### config.mk
export PLATFORM = asap7
export DESIGN_NAME = song_sequencer
export DESIGN_NICKNAME = d
export VERILOG_FILES = /design/src/rtl/song_sequencer.sv
export SDC_FILE = /design/constraint.sdc
export NUM_CORES = 1
export LEC_CHECK = 0
export CAP_MARGIN = 20
export CORE_AREA = 1 1 5.1 5.3
export CORNER = BC
export CTS_BUF_LIST = BUFx4_ASAP7_75t_R
export DETAILED_ROUTE_END_ITERATION = 16
export DIE_AREA = 0 0 6.1 6.3
export DONT_BUFFER_PORTS = 1
export PLACE_DENSITY = 0.57
export SLEW_MARGIN = 10
export SYNTH_ARGS = -nofsm -noshare
export SYNTH_HDL_FRONTEND = slang
export SYNTH_SLANG_ARGS = --single-unit
### constraint.sdc
# times in ps, capacitances in fF
create_clock -name clk -period 382 [get_ports clk]
set_clock_uncertainty 20 [all_clocks]
set_input_delay 57.3 -clock clk [delete_from_list [all_inputs] [get_ports clk]]
set_output_delay 57.3 -clock clk [all_outputs]
set_load 2 [all_outputs]
### src/rtl/song_sequencer.sv
`default_nettype none
// ============================================================================
// Module   : song_sequencer
// Brief    : Playlist controller above song_reader: play/pause, skip,
//            auto-advance with optional repeat, end-of-playlist pulse.
// Revision : 1.0 - initial release
// ============================================================================
module song_sequencer #(
    parameter int NUM_SONGS = 4,
    parameter int SONG_W    = 2
) (
    input  logic              clk,
    input  logic              rst_n,
    input  logic              i_play_button,
    input  logic              i_next_button,
    input  logic              i_repeat_en,
    input  logic              i_song_done,
    output logic              o_play,
    output logic [SONG_W-1:0] o_song,
    output logic              o_reset_player,
    output logic              o_playlist_done
);

    localparam logic [1:0] c_ST_INIT    = 2'd0;
    localparam logic [1:0] c_ST_PAUSED  = 2'd1;
    localparam logic [1:0] c_ST_PLAYING = 2'd2;
    localparam logic [1:0] c_ST_ADVANCE = 2'd3;

    localparam logic [SONG_W-1:0] c_LAST_SONG = SONG_W'(NUM_SONGS - 1);

    logic [1:0]        r_state;
    logic [SONG_W-1:0] r_song;
    logic              r_resume;
    logic              r_auto;
    logic              w_last;
    logic              w_end_of_list;

    assign w_last        = (r_song == c_LAST_SONG);
    assign w_end_of_list = r_auto && w_last && !i_repeat_en;

    always_ff @(posedge clk or negedge rst_n) begin
        if (!rst_n) begin
            r_state  <= c_ST_INIT;
            r_song   <= '0;
            r_resume <= 1'b0;
            r_auto   <= 1'b0;
        end else begin
            case (r_state)
                c_ST_INIT: begin
                    r_state <= c_ST_PAUSED;
                end
                c_ST_PAUSED: begin
                    if (i_next_button) begin
                        r_state  <= c_ST_ADVANCE;
                        r_resume <= 1'b0;
                        r_auto   <= 1'b0;
                    end else if (i_play_button) begin
                        r_state <= c_ST_PLAYING;
                    end
                end
                c_ST_PLAYING: begin
                    // A manual skip wins over a coincident song_done
                    if (i_next_button) begin
                        r_state  <= c_ST_ADVANCE;
                        r_resume <= 1'b1;
                        r_auto   <= 1'b0;
                    end else if (i_song_done) begin
                        r_state  <= c_ST_ADVANCE;
                        r_resume <= 1'b1;
                        r_auto   <= 1'b1;
                    end else if (i_play_button) begin
                        r_state <= c_ST_PAUSED;
                    end
                end
                default: begin
                    r_song <= w_last ? '0 : r_song + 1'b1;
                    if (w_end_of_list || !r_resume) begin
                        r_state <= c_ST_PAUSED;
                    end else begin
                        r_state <= c_ST_PLAYING;
                    end
                end
            endcase
        end
    end

    assign o_play          = (r_state == c_ST_PLAYING);
    assign o_song          = r_song;
    assign o_reset_player  = (r_state == c_ST_INIT) || (r_state == c_ST_ADVANCE);
    assign o_playlist_done = (r_state == c_ST_ADVANCE) && w_end_of_list;

endmodule
`default_nettype wire
==> impl_metrics.toml <==
[setup_path]
cpLargestDelayFamily = "flip-flops"
critPathLaunchType = "register"
crit_top_cell = "OR2x2"
slowest_stage = "DFFASRHQNx1"
cp_max_fo = 8
worstPathArrival_ps = 155
endpoint_kind = "primary output"
cp.required_ps = 305
crit_buf_inv = 1
criticalPathCategory = "reg -> out"
worstPathCellList = "OR2x2, OR2x2, INVx1"
slowest_delay_ps = 64

[cells_and_area]
area.growth.synth_to_final_pct = 20.1
diodes = 0
fin_nets = 56
drive_above_1_share_pct = 35.4

[cts]
numCtsBuffers = 3
cts-root-buf = "BUFx4"
cts_sinks = 6
htreeDepth = 1
cts_buffer_depth = 2
path_clk_slew_ps = 8
cts_tree = "done"
insertion_delay_ps = 33
cts_resized = 0

[floorplan]
core_area_um2 = 16.4
initial_utilization_pct = 34.9
die-width_um = 6.10
die_area_um2 = 38.4
ioPinCount = 11
fp.dieH_um = 6.30
row_count = 15

[synthesis]
synth_top_area_share_pct = 39.7
ys_ff_latch = 6
yosysWarnings = 1
synthCells = 42
mappedNetlistArea_um2 = 5.73
yosysTopAreaCell = "DFFASRHQNx1"
seq_area_frac_synth_pct = 39.7
synthDistinctLibCells = 21
ys_top_cells_by_area = "DFFASRHQNx1 40%, XNOR2x2 8.4%, OR2x2 6.1%, INVx1 5.3%, OR4x1 5.3%"
avgSynthCellArea_um2 = 0.136

[timing]
rsz0062_at_grt = "no"
min_period_ps = 232
fin_setup_tns_ps = 0
holdWs_ps = 0.317
max_freq_ghz = 4.31
finalSetupViolations = 0
worstMarginPinSlew_ps = 60.8
max_slew_margin_pct = 81.0
hold_viol = 0
period_share_pct = 60.8
report.final.slew_viol_count = 0

[detailed_routing]
drc = 0
avgRoutedWirePerCell_um = 1.24
dr.pass1.iters = 1
viasPerCell = 4.91
wirelength_um = 97
via_count = 383
ant_nets = 0
drtIter0Drc = 0

[worst_hold_path]
hold_class = "in -> async"

[global_routing]
first_global_vias = 378
grtUsageTotal_pct = 3.20
grt_max_degree = 9
overflow = 0
grt_pass1_wl_um = 150

[place]
io_buffer_count = 0
dpl.hpwl_um = 77.3
place_congestion = 0.468

[power_and_ir_drop]
vdd_drop_max_mv = 3.32
power_density_mw_per_mm2 = 23100
leakagePower_nw = 3.26

[run_status]
status = "finished clean"

[job]
max_cap_violations = 0
## path summary, 6_finish.rpt
kind | cells past startpoint | slack [ps] | startpoint | end
setup / recovery | 3 | 150 | r_state[0] | o_playlist_done
hold / removal | 1 | 0.3 | rst_n | r_state[1]
setup reg to reg | 3 | 219 | r_state[1] | r_state[0]
hold reg to reg | 1 | 23 | r_auto | r_auto
max in group asynchronous | 1 | 332 | rst_n | r_state[0]
min in group clk | 2 | 9 | i_next_button | r_resume
## stage by stage
stage                     instances  instance area (um2)  total power, mW  setup slack (ps)  utilization (%)
final                            78                 6.88            0.159               150             42.0
after global routing             78                 6.88            0.164               147             42.0
after CTS                        78                 6.88            0.159               150             42.0
after detailed placement         74                 6.50            0.132               185             39.6
after global placement           74                 6.50            0.132               185             39.6
after floorplan                  47                 5.95            0.132               189                -
## cells in the final DEF (no fill, tap or decap), types with 3 or more instances in the layout
cell type	n
INVx1	7
DFFASRHQNx1	6
TIEHIx1	6
OR2x2	4
XNOR2x2	3
OR4x1	3
AO21x1	3
BUFx4	3
## cell usage after synthesis, drive strengths merged
library cell  number
OA31               1
AO21               3
AND3               1
INV                8
OR3                1
XNOR2              3
OR4                4
AOI22              1
NAND2              1
AND2               1
OA21               1
BUF                3
OR2                4
TIEHI              1
DFFASRHQN          6
OAI22              1
OAI21              1
OA211              1
## final cells by class
type / instances / area (um2)
timing repair buffer: 1 / 0.0729
sequential: 6 / 2.27
tie: 6 / 0.262
inverter: 8 / 0.379
clock buffer: 3 / 0.306
fill: 98 / 9.52
tap: 30 / 0.875
multi-input combinational: 24 / 2.71
## logic make-up after synthesis
family | after synthesis | synth area share (%)
AO/OA/AOI/OAI | 9 | 19.3
XOR/XNOR | 3 | 8.40
buffers and inverters | 11 | 12.2
flip-flops | 6 | 39.7
other | 1 | 0.763
AND/OR/NAND/NOR | 12 | 19.6
## registers in the layout, summed over array words and instances (netlist names)
name      count
o_song        2
r_auto        1
r_resume      1
r_state       2
## per-layer routing
layer / vias to the layer above / GRT usage, % / wire, um
M1: 143 / - / -
M2: 208 / 4.96 / 31
M3: 22 / 7.16 / 50
M4: 10 / 1.49 / 6
M5: 0 / 1.85 / 9
M6: 0 / 0 / 0
M7: - / 0 / 0
## power breakdown
part / switching (mW) / leakage, nW / internal, mW
Combinational: 0.0319 / 2.33 / 0.0421
Clock: 0.00798 / 0.228 / 0.0186
Sequential: 0.0174 / 0.698 / 0.0408
## what timing repair did
item | CTS | global route
hold buffers | 1 | 0
setup endpoints to repair | 0 | 0
setup buffers | 0 | 0
endpoints found under the hold margin | 6 | 0
Power figures use the tool's default switching activity.
